File: src/rtl/mem_arbiter.sv
// Two-requester RAM arbiter: the icache fill port and the dcache port share one RAM port.
// Default build gives data fixed priority; define MEM_ARBITER_RR_EN for round-robin on contention.
module mem_arbiter (
    input  logic        CLK,
    input  logic        RST,
    input  logic        iREN,
    input  logic [31:0] iaddr,
    output logic        iwait,
    output logic [31:0] iload,
    input  logic        dREN,
    input  logic        dWEN,
    input  logic [31:0] daddr,
    input  logic [31:0] dstore,
    output logic        dwait,
    output logic [31:0] dload,
    output logic        ramREN,
    output logic        ramWEN,
    output logic [31:0] ramaddr,
    output logic [31:0] ramstore,
    input  logic [31:0] ramload,
    input  logic        ramready
);

    typedef enum logic [1:0] {
        IDLE = 2'd0,
        IACC = 2'd1,
        DACC = 2'd2
    } state_t;

    state_t state_q, state_d;
    logic   d_req;

    assign d_req = dREN | dWEN;

    always_ff @(posedge CLK) begin
        if (RST) begin
            state_q <= IDLE;
        end else begin
            state_q <= state_d;
        end
    end

`ifdef MEM_ARBITER_RR_EN
    // Records which side won the most recent contested grant (1 = data).
    // Only contested grants move it, so uncontested traffic does not skew fairness.
    logic last_d_q, last_d_d;

    always_ff @(posedge CLK) begin
        if (RST) begin
            last_d_q <= 1'b0;
        end else begin
            last_d_q <= last_d_d;
        end
    end
`endif

    always_comb begin
        state_d  = state_q;
        iwait    = 1'b1;
        dwait    = 1'b1;
        iload    = '0;
        dload    = '0;
        ramREN   = 1'b0;
        ramWEN   = 1'b0;
        ramaddr  = '0;
        ramstore = '0;
`ifdef MEM_ARBITER_RR_EN
        last_d_d = last_d_q;
`endif

        case (state_q)
            IDLE: begin
                if (d_req && iREN) begin
`ifdef MEM_ARBITER_RR_EN
                    if (last_d_q) begin
                        state_d  = IACC;
                        last_d_d = 1'b0;
                    end else begin
                        state_d  = DACC;
                        last_d_d = 1'b1;
                    end
`else
                    state_d = DACC;
`endif
                end else if (d_req) begin
                    state_d = DACC;
                end else if (iREN) begin
                    state_d = IACC;
                end
            end

            IACC: begin
                ramaddr = iaddr;
                if (!iREN) begin
                    state_d = IDLE;
                end else begin
                    ramREN = 1'b1;
                    if (ramready) begin
                        iwait   = 1'b0;
                        iload   = ramload;
                        state_d = IDLE;
                    end
                end
            end

            DACC: begin
                ramaddr  = daddr;
                ramstore = dstore;
                if (!d_req) begin
                    state_d = IDLE;
                end else begin
                    // A simultaneous read and write request is served as a write.
                    ramWEN = dWEN;
                    ramREN = ~dWEN;
                    if (ramready) begin
                        dwait   = 1'b0;
                        state_d = IDLE;
                        if (!dWEN) begin
                            dload = ramload;
                        end
                    end
                end
            end

            default: state_d = IDLE;
        endcase

        // Reset suppresses any completion in the cycle it is asserted.
        if (RST) begin
            state_d  = IDLE;
            iwait    = 1'b1;
            dwait    = 1'b1;
            iload    = '0;
            dload    = '0;
            ramREN   = 1'b0;
            ramWEN   = 1'b0;
        end
    end

endmodule

File: config.mk
export PLATFORM = asap7
export DESIGN_NAME = mem_arbiter
export DESIGN_NICKNAME = d
export VERILOG_FILES = /design/src/rtl/mem_arbiter.sv
export SDC_FILE = /design/constraint.sdc
export NUM_CORES = 1
export LEC_CHECK = 0
export BUFFER_PORTS_ARGS = -buffer_cell BUFx2_ASAP7_75t_R
export CAP_MARGIN = 0
export CORE_ASPECT_RATIO = 1.1
export CORE_MARGIN = 1.2
export CORE_UTILIZATION = 26
export CORNER = TC
export DETAILED_ROUTE_END_ITERATION = 8
export GPL_TIMING_DRIVEN = 1
export MAX_ROUTING_LAYER = M5
export PLACE_DENSITY = 0.77
export RECOVER_POWER = 25
export SLEW_MARGIN = 40
export SYNTH_ARGS = -nofsm -noshare
export SYNTH_HDL_FRONTEND = slang
export SYNTH_SLANG_ARGS = --single-unit
File: constraint.sdc
# times in ps, capacitances in fF
create_clock -name CLK -period 175 [get_ports CLK]
set_input_delay 0 -clock CLK [delete_from_list [all_inputs] [get_ports CLK]]
set_output_delay 0 -clock CLK [all_outputs]
set_load 3 [all_outputs]
# --- Word-level counts from Yosys, hierarchy flattened ---
# Index checks and enable logic that the tools add are counted.
word_totals:
  latch_bits: 0
  memories: 0
  rom_bits: 0
  regBits: 2
  output_inout_bits: 132
  ramBits: 0
op_classes:
  n_bitwise: 2
  eq_ne: 3
  addsub: 0
  n_lt_le_gt_ge: 0
  mux: 32
  n_div: 0
  n_mul: 0
  n_shift: 0
  n_reduce_logical: 2
op_table:
  columns: ["cell", "count"]
  rows:
  - ["32-bit 2-to-1 mux", 10]
  - ["32-bit one-hot mux with 2 select lines", 1]
  - ["1-bit 2-to-1 mux", 13]
  - ["2-bit 2-to-1 mux", 6]
  - ["2-bit one-hot mux with 3 select lines", 1]
  - ["4-bit != test, second input constant", 1]
  - ["2-bit by 1-bit equality test with 1-bit output, second input constant", 1]
  - ["2-bit equality test, second input constant", 1]
  - ["2-bit zero test", 1]
  - ["1-bit one-hot mux with 2 select lines", 1]
  - ["1-bit logical AND", 1]
  - ["1-bit inverter", 1]
  - ["1-bit OR", 1]

# --- Logic depth before layout (Yosys ltp) ---
# Gate-level depths: netlist of run 1.
logic_depth:
  ltp_word: 5
  depth_mapped: 5
  ltp_nobuf: 3

# --- Worst setup path after synthesis of run 1 ---
# OpenSTA, ideal clock, no wires.
synth_path:
  kind: "register to output"
  from: "reg state_q[1]"
  to: "out dload[10]"
  required_ps: 175.0
  path_buffers: 1
  t_arrival_ps: 191.6
  setup_slack_ps: -16.6
  path_stages_with_launch: 5
  cell_sequence: "DFFHQNx1 INVx3 AND4x2 BUFx6f AND3x2"
synth_between:
  elab_chain_len: 3
synth_lines:
  columns: ["element", "line", "text"]
  rows:
  - ["start, declared", "30", "state_t state_q, state_d;"]
  - ["start signal, assigned", "39", "state_q <= state_d;"]
  - ["2-bit equality test", "71", "case (state_q)"]
  - ["32-bit 2-to-1 mux", "71", null]
  - ["32-bit 2-to-1 mux", "129", "if (RST) begin"]
  - ["end, declared", "15", "output logic [31:0] dload,"]
# No other way between the ends.

# --- Final worst setup path of run 1 ---
layout_path:
  from: "reg state_q[1]"
  to: "out iload[7]"
layout_between:
  elab_chain_len: 3
layout_lines:
  columns: ["element", "line", "text"]
  rows:
  - ["2-bit by 1-bit equality test with 1-bit output", "71", null]
  - ["32-bit 2-to-1 mux", "71", null]
  - ["32-bit 2-to-1 mux", "129", null]
  - ["end, declared", "9", "output logic [31:0] iload,"]
# No other way between the ends.

==> flow_metrics.tcl, run 1 <==
set metrics [dict create \
    route.vias.total 3175 \
    critPathCaptureType "output port" \
    fp.dieH_microns 11.24 \
    synthesized_area_per_cell_sq_um 0.1061 \
    clk_path_buf_depth 2 \
    synth_cell_types 17 \
    core_region_area_sq_um 68.58 \
    dp_hpwl_microns 968.3 \
    crit_type "flop to output port" \
    global_route.overflow_total 0 \
    drt-pass1-iter-count 4 \
    drv_cap 0 \
    power_per_cell_area_mw_per_mm2 5343 \
    yosys.area.top_type "AO22x1" \
    cts_inserted_buffers 3 \
    worst_hold_path_type "input port to flop" \
    top_level_ports 266 \
    clock_transition_time_at_the_flip_flop_clock_pins_of_the_worst_setup_and_hold_paths_ps 7 \
    clock_tree_root_driver_cell "BUFx2" \
    worst_path_largest_cell_delay_ps 64 \
    wirelength_microns 1294 \
    final_net_count 593 \
    cp_max_fo 7 \
    grt_setup_unrepaired "true" \
    busiest_metal_layer_after_global_routing "M3" \
    failed_checks "setup timing" \
    status "finished with violations" \
    crit_chain "AND2x4, AND4x2, BUFx6f, AND2x2, BUFx6f" \
    synthArstFlopShare_pct 0 \
    remaining_drc_errors 0 \
    setup_violations 133 \
    commonest_non_fill_non_tap_cells_in_the_layout "BUFx2, BUFx6f, BUFx3, AND3x1, AO22x2" \
    layout-drive-gt1-share_pct 89.28 \
    tritoncts_clock_tree "built" \
    timing_worst_slew_pin_value_ps 44.89 \
    grt.m4_usage_pct 9.323 \
    grt_pass1_wl_microns 1792 \
    total_leakage_power_nw 83.61 \
    whs_ps 2.119 \
    synth_top_area_share_pct 22.75 \
    m3_usage_pct 22.17 \
    worst_path_most_repeated_cell "BUFx6f" \
    regMostFlops "state_q" \
    ys_seq_elements 2 \
    grt_util_all_layers_pct 15.86 \
    die_width_microns 10.43 \
    post_synth_main_area_contributors "AO22x1, AND3x1, AND3x2, AND2x4, AND2x2" \
    synth.yosys.seq_area_share_pct 3.160 \
    final.setup.tns_ps -6750 \
    fillCellCount 293 \
    critPathRequiredTime_ps 175 \
    place_inst 502 \
    worstPathArrival_ps 243 \
    clk_latency_worst_skew_pair_ps 33 \
    die_area_sq_um 117.2 \
    total_power_w 0.0002904 \
    n_antenna_cell 0 \
    headroom_to_the_max_slew_limit_pct 85.97 \
    via_per_inst 6.094 \
    ys.warnings.count 1 \
    rows 32 \
    htreeDepth 1 \
    pre_cts_setup_slack_ps -37.07 \
    clock_skew_ps 0.9892 \
    cp_slowest_cell "DFFHQNx1" \
    grtUsagem2_pct 21.29 \
    setup_ws_ps -67.97 \
    min_period_ps 243.0 \
    grt_max_degree 33 \
    synth_fp_nets 308 \
    syn_to_final_growth_pct 194.5 \
    crit_share_post_route_pct 138.8 \
    final_max_slew_viol_count 0 \
    syn_area_sq_um 18.46 \
    ant_nets 0 \
    gp_congestion 0.6246 \
    synth_flop_cell "DFFHQNx1" \
    netlist_instances 174 \
    worst_ir_drop_vdd_mv 2.590 \
    max_reg_flops 2 \
    numClockSinks 2 \
    starting_density_pct 26.91 \
    wl_per_cell_microns 2.484 \
    first_global_vias 3227 \
    start_kind "flop" \
    mostFrequentLayoutCell "BUFx2" \
    top_achievable_clock_speed_mhz 4116 \
    finalNonFillerCells 521 \
    drt-initial-drc-count 37 \
    io_buffers 265 \
    largest_registers "state_q x2" \
    timing_hold_violations_final 0 \
]
[final timing paths]
| check | startpoint | end | slack [ps] | cells after the start |
|---|---|---|---|---|
| hold reg to reg | state_q[1] | state_q[1] | 110 | 4 |
| hold / removal | ramready | state_q[1] | 2 | 3 |
| setup reg to reg | state_q[0] | state_q[1] | -1 | 5 |
| setup / recovery | state_q[1] | iload[7] | -68 | 5 |
[stage by stage]
| step | cell area, sq um | utilization, % |
|---|---|---|
| 5_1_grt | 54.35 | 79.25 |
| 2_1_floorplan | 21.81 | - |
| 3_3_place_gp | 43.24 | 63.05 |
| 4_1_cts | 52.37 | 76.36 |
| 3_5_place_dp | 43.24 | 63.05 |
| 6_report | 54.35 | 79.25 |
[where the power goes]
group / switching (W) / internal (W)
combinational: 0.000105 / 0.000145
sequential: 0.00000105 / 0.0000146
clock: 0.00000696 / 0.0000171
[final cells by class]
cell class	count	area, sq um	area share, %
clock buffers	3	0.2187	0.4024
repair buffers	302	31.70	58.32
multi-input cells	144	19.64	36.13
well taps	64	1.866	3.433
inverters	6	0.3499	0.6438
flip-flops and latches	2	0.5832	1.073
[synth_stat cells (2+ instances only)]
cell and number:
NOR2x1 2, AND2x4 16, AO22x1 32, INVx1 4
AND3x1 38, AND2x2 20, DFFHQNx1 2, OR3x1 2
BUFx6f 7, AND3x2 29, BUFx2 15, AND4x2 2
[what timing repair did]
action,4_1_cts,5_1_grt
gates cloned,7,1
setup buffers,7,3
hold buffers,1,0
endpoints found under the setup margin,132,133
gates resized for setup,301,55
pin swaps,12,32
endpoints found under the hold margin,1,0
[cells by family (layout without fill, tap and decap cells)]
group / Yosys count / after routing / synth area share, %
flops: 2 / 2 / 3.160
simple gates: 109 / 109 / 59.32
buf+inv: 28 / 311 / 13.11
compound gates: 35 / 35 / 24.41
[critical path: cells and delay by family (launching register included)]
family / cells / cell delay, ps
flops: 1 / 64
buf+inv: 2 / 44
simple gates: 3 / 99
[routing by layer]
metal	routed length (microns)	share of wire [%]
M2	381	29
M3	538	42
M4	232	18
M5	142	11
M6	0	0
M7	0	0
No activity file was read; power rests on OpenSTA's default activity.
==> inputs of run 2 (changes only) <==
--- a/config.mk
+++ b/config.mk
@@ -7,14 +7,16 @@
 export LEC_CHECK = 0
 export BUFFER_PORTS_ARGS = -buffer_cell BUFx2_ASAP7_75t_R
 export CAP_MARGIN = 0
+export CELL_PAD_IN_SITES_DETAIL_PLACEMENT = 0
+export CELL_PAD_IN_SITES_GLOBAL_PLACEMENT = 1
 export CORE_ASPECT_RATIO = 1.1
 export CORE_MARGIN = 1.2
-export CORE_UTILIZATION = 26
+export CORE_UTILIZATION = 15
 export CORNER = TC
 export DETAILED_ROUTE_END_ITERATION = 8
 export GPL_TIMING_DRIVEN = 1
 export MAX_ROUTING_LAYER = M5
-export PLACE_DENSITY = 0.77
+export PLACE_DENSITY = 0.76
 export RECOVER_POWER = 25
 export SLEW_MARGIN = 40
 export SYNTH_ARGS = -nofsm -noshare
==> flow_metrics.tcl, run 2 (synthesis results as in run 1) <==
set metrics [dict create \
    status "finished with violations" \
    failed_checks "setup timing" \
    drv_cap 0 \
    timing_worst_slew_pin_value_ps 45.47 \
    total_leakage_power_nw 85.35 \
    drt-initial-drc-count 25 \
    die_area_sq_um 182.1 \
    clk_path_buf_depth 2 \
    headroom_to_the_max_slew_limit_pct 85.79 \
    pre_cts_setup_slack_ps -36.97 \
    worst_hold_path_type "input port to flop" \
    syn_to_final_growth_pct 205.1 \
    switching_share_pct 36.25 \
    critPathRequiredTime_ps 175 \
    grt_setup_unrepaired "true" \
    ant_nets 0 \
    wl_per_cell_microns 2.384 \
    cp_slowest_cell "DFFHQNx1" \
    place_inst 522 \
    setup_violations 133 \
    htreeDepth 1 \
    power_frac_seq_pct 4.8 \
    grt_max_degree 24 \
    setup_ws_ps -81.21 \
    clk_latency_worst_skew_pair_ps 43 \
    via_per_inst 5.778 \
    n_antenna_cell 0 \
    numClockSinks 2 \
    largest_registers "state_q x2" \
    first_global_vias 3148 \
    commonest_non_fill_non_tap_cells_in_the_layout "BUFx2, BUFx6f, BUFx3, AND3x1, AO22x2" \
    cp.buffers_inverters 2 \
    layout-drive-gt1-share_pct 89.68 \
    min_period_ps 256.2 \
    final_net_count 601 \
    start_kind "flop" \
    die_width_microns 12.98 \
    worst_ir_drop_vdd_mv 2.373 \
    dp_hpwl_microns 991 \
    worst_path_largest_cell_delay_ps 65 \
    crit_cells 5 \
    final_design_area_no_fill_sq_um 56.31 \
    starting_density_pct 15.46 \
    core_region_area_sq_um 119.4 \
    timing_hold_violations_final 0 \
    crit_type "flop to output port" \
    rows 42 \
    drt-pass1-iter-count 3 \
    clock_skew_ps 0.4874 \
    wl_m2_microns 432 \
    grt_util_all_layers_pct 9.944 \
    wirelength_microns 1309 \
    mostFrequentLayoutCell "BUFx2" \
    top_level_ports 266 \
    m4_wire_len_microns 194 \
    worstPathArrival_ps 256 \
    final_max_slew_viol_count 0 \
    placed_cell_area_sq_um 43.89 \
    gp_congestion 0.5911 \
    fillCellCount 546 \
    remaining_drc_errors 0 \
    dr_wl_m3_microns 573 \
    internal-power_w 0.0002046 \
    total_power_w 0.0003212 \
    critPathCaptureType "output port" \
    power_per_cell_area_mw_per_mm2 5703 \
    fp.dieH_microns 14.03 \
    clock_transition_time_at_the_flip_flop_clock_pins_of_the_worst_setup_and_hold_paths_ps 9 \
    regMostFlops "state_q" \
    clock_tree_root_driver_cell "BUFx4" \
    max_reg_flops 2 \
    tritoncts_clock_tree "built" \
    io_buffers 265 \
    grt_pass1_wl_microns 1757 \
    power_frac_comb_pct 83.6 \
    cp_max_fo 7 \
    crit_share_post_route_pct 146.4 \
    clockPowerShare_pct 11.6 \
    global_route.overflow_total 0 \
    finalNonFillerCells 549 \
    crit_chain "AND2x4, AND4x2, BUFx4f, AND2x2, BUFx2" \
    cts_inserted_buffers 3 \
    switchingPower_w 0.0001164 \
    top_cell_family_by_delay_on_the_critical_path "simple AND/OR/NAND/NOR gates" \
    worstRegToRegCells 6 \
    route.vias.total 3172 \
    whs_path_depth 4 \
    whs_ps 0.6701 \
    top_achievable_clock_speed_mhz 3903 \
]
==> run 2: final cells by class <==
cell class                 instances  area (sq um)  area share, %
tap                               84         2.449          4.350
inverter                           6        0.3499         0.6214
clock buffer                       3        0.3062         0.5438
multi-input combinational        144         19.52          34.67
timing repair buffer             310         33.10          58.78
sequential                         2        0.5832          1.036
==> run 2: worst paths after layout <==
path,start,endpoint,slack (ps)
min,RST,state_q[1],0.7
min reg2reg,state_q[0],state_q[1],103
max,state_q[1],iload[20],-81
max reg2reg,state_q[1],state_q[1],-4
==> run 2: power by group through the flow <==
| stage | clock, W | sequential, W | combinational (W) |
|---|---|---|---|
| 6_report | 0.0000371 | 0.0000155 | 0.000269 |
| 5_1_grt | 0.0000387 | 0.0000155 | 0.000278 |
| 4_1_cts | 0.0000378 | 0.0000155 | 0.000224 |
| 3_5_place_dp | 0 | 0.0000159 | 0.000188 |
| 3_3_place_gp | 0 | 0.0000158 | 0.000188 |
| 2_1_floorplan | 0 | 0.0000157 | 0.0000872 |
==> run 2: what timing repair did <==
action / in CTS / in global routing
hold buffers: 2 / 0
setup buffers: 6 / 5
resized for setup: 259 / 101
endpoints found under the setup margin: 132 / 133
endpoints found under the hold margin: 1 / 0
pin swaps: 9 / 38
cloned: 7 / 7
==> run 2: worst min-delay path: cells and delay by family <==
| kind | cells | cell delay (ps) |
|---|---|---|
| buffers and inverters | 2 | 31 |
| AOI/OAI and AO/OA | 1 | 7 |
| and+or+nand+nor | 1 | 16 |
==> run 2: stage by stage <==
step | utilization [%] | setup TNS [ps]
2_1_floorplan | - | -729.6
3_3_place_gp | 36.75 | -2444
3_5_place_dp | 36.75 | -2575
4_1_cts | 43.52 | -8216
5_1_grt | 47.16 | -9435
6_report | 47.16 | -8607
==> run 2: metal layers <==
metal	share of wire (%)	vias to the layer above	GRT usage, %
M7	0	-	-
M6	0	0	-
M5	8.3	0	4.058
M4	15	115	4.925
M3	44	326	14.23
M2	33	1515	14.54
M1	-	1216	-
==> inputs of run 3 (changes only) <==
--- a/config.mk
+++ b/config.mk
@@ -5,18 +5,18 @@
 export SDC_FILE = /design/constraint.sdc
 export NUM_CORES = 1
 export LEC_CHECK = 0
-export BUFFER_PORTS_ARGS = -buffer_cell BUFx2_ASAP7_75t_R
 export CAP_MARGIN = 0
 export CELL_PAD_IN_SITES_DETAIL_PLACEMENT = 0
 export CELL_PAD_IN_SITES_GLOBAL_PLACEMENT = 1
 export CORE_ASPECT_RATIO = 1.1
 export CORE_MARGIN = 1.2
-export CORE_UTILIZATION = 15
+export CORE_UTILIZATION = 33
 export CORNER = TC
 export DETAILED_ROUTE_END_ITERATION = 8
+export DONT_BUFFER_PORTS = 1
 export GPL_TIMING_DRIVEN = 1
 export MAX_ROUTING_LAYER = M5
-export PLACE_DENSITY = 0.76
+export PLACE_DENSITY = 0.75
 export RECOVER_POWER = 25
 export SLEW_MARGIN = 40
 export SYNTH_ARGS = -nofsm -noshare
==> constraint.sdc (replaced) <==
# times in ps, capacitances in fF
create_clock -name CLK -period 175 [get_ports CLK]
set_input_delay 8.75 -clock CLK [delete_from_list [all_inputs] [get_ports CLK]]
set_output_delay 8.75 -clock CLK [all_outputs]
set_load 3 [all_outputs]
==> flow_metrics.tcl, run 3 (synthesis results as in run 1) <==
set metrics [dict create \
    status "finished with violations" \
    failed_checks "setup timing" \
    critPathCaptureType "output port" \
    commonest_non_fill_non_tap_cells_in_the_layout "AND3x4, AND2x4, AO22x2, BUFx6f, BUFx12f" \
    rows 28 \
    min_period_ps 246.8 \
    htreeDepth 1 \
    cp_max_fo 6 \
    fillCellCount 209 \
    pre_cts_setup_slack_ps -57.25 \
    first_global_vias 2204 \
    setup_violations 133 \
    timing_worst_slew_pin_value_ps 42.10 \
    wirelength_microns 1005 \
    gp_congestion 0.6014 \
    m4_wire_len_microns 209 \
    headroom_to_the_max_slew_limit_pct 86.85 \
    multiInputGateArea_sq_um 24.39 \
    die_width_microns 9.530 \
    tritoncts_clock_tree "built" \
    dp_hpwl_microns 704.2 \
    wl_per_cell_microns 3.880 \
    n_antenna_cell 0 \
    start_kind "flop" \
    regMostFlops "state_q" \
    top_level_ports 266 \
    max_reg_flops 2 \
    drv_cap 0 \
    dr_wl_m3_microns 368 \
    final_max_slew_viol_count 0 \
    worst_hold_path_type "input port to flop" \
    wl_m2_microns 275 \
    starting_density_pct 34.51 \
    syn_to_final_growth_pct 91.24 \
    grt_max_degree 33 \
    final_net_count 339 \
    layout-drive-gt1-share_pct 94.58 \
    ant_nets 0 \
    global_route.overflow_total 0 \
    grt_util_all_layers_pct 14.28 \
    grt_pass1_wl_microns 1313 \
    remaining_drc_errors 0 \
    clock_skew_ps 0.7450 \
    cts_inserted_buffers 3 \
    crit_share_post_route_pct 141.0 \
    clk_latency_worst_skew_pair_ps 33 \
    timing_hold_violations_final 0 \
    core_region_area_sq_um 53.48 \
    largest_registers "state_q x2" \
    drt-initial-drc-count 54 \
    drt-pass1-iter-count 2 \
    grt_setup_unrepaired "true" \
    whs_ps 1.851 \
    total_leakage_power_nw 48.97 \
    fp.dieH_microns 10.24 \
    critPathRequiredTime_ps 166 \
    mostFrequentLayoutCell "AND3x4" \
    crit_type "flop to output port" \
    top_achievable_clock_speed_mhz 4052 \
    clock_transition_time_at_the_flip_flop_clock_pins_of_the_worst_setup_and_hold_paths_ps 7 \
    clk_path_buf_depth 2 \
    worst_ir_drop_vdd_mv 1.389 \
    io_buffers 0 \
    power_per_cell_area_mw_per_mm2 5823 \
    via_per_inst 8.290 \
    die_area_sq_um 97.62 \
    numClockSinks 2 \
    route.vias.total 2147 \
    clock_tree_root_driver_cell "BUFx2" \
    seqCellArea_sq_um 0.5832 \
    setup_ws_ps -71.79 \
    worstPathArrival_ps 238 \
]
[run 3: cell type report]
cell class                 count  area share (%)
clock buffer                   3          0.6196
tap                           56           4.626
timing repair inverter         2          0.6609
timing repair buffer          46           22.14
multi-input combinational    144           69.10
inverter                       6           1.198
sequential                     2           1.652
[run 3: critical path, stage by stage, from the launching register on]
cell	delay [ps]
DFFHQNx1	54
BUFx10	30
INVx5	9
AND4x2	44
BUFx6f	24
BUFx12f	18
AND2x4	21
[run 3: repair_timing]
action | 4_1_cts | 5_1_grt
endpoints found under the hold margin | 2 | 0
gates cloned | 12 | 5
endpoints found under the setup margin | 132 | 134
pin swaps | 51 | 26
setup buffers | 14 | 8
resized for setup | 131 | 33
hold buffers | 3 | 0
[run 3: path summary, 6_finish.rpt]
kind,slack [ps],startpoint,cells past startpoint,endpoint
worst max-delay path,-72,state_q[0],6,iload[8]
worst min-delay path,2,RST,3,state_q[1]
worst max register to register,-9,state_q[1],7,state_q[1]
worst min register to register,93,state_q[1],3,state_q[0]
[run 3: layer usage]
| metal | vias to the layer above | track usage [%] | share of wire (%) |
|---|---|---|---|
| M1 | 692 | - | - |
| M2 | 978 | 18.62 | 27 |
| M3 | 330 | 19.00 | 37 |
| M4 | 147 | 9.392 | 21 |
| M5 | 0 | 7.850 | 15 |
| M6 | 0 | - | 0 |
| M7 | - | - | 0 |
[run 3: per-stage QoR]
stage / total power, W / instance area [sq um] / std cells / TNS [ps] / utilization [%]
floorplan: 0.0001099 / 22.34 / 174 / -1313 / -
global placement: 0.0001157 / 23.37 / 219 / -4182 / 43.70
detailed placement: 0.0001164 / 23.37 / 219 / -4426 / 43.70
CTS: 0.0001970 / 33.45 / 251 / -7797 / 62.54
global route: 0.0002110 / 35.30 / 259 / -8035 / 66.00
finish: 0.0002056 / 35.30 / 259 / -7149 / 66.00
[run 3: where the power goes]
part,switching (W),leakage [nW],internal (W)
sequential,0.000000458,0.450,0.0000146
combinational,0.0000821,48.3,0.0000842
clock,0.00000708,0.205,0.0000171
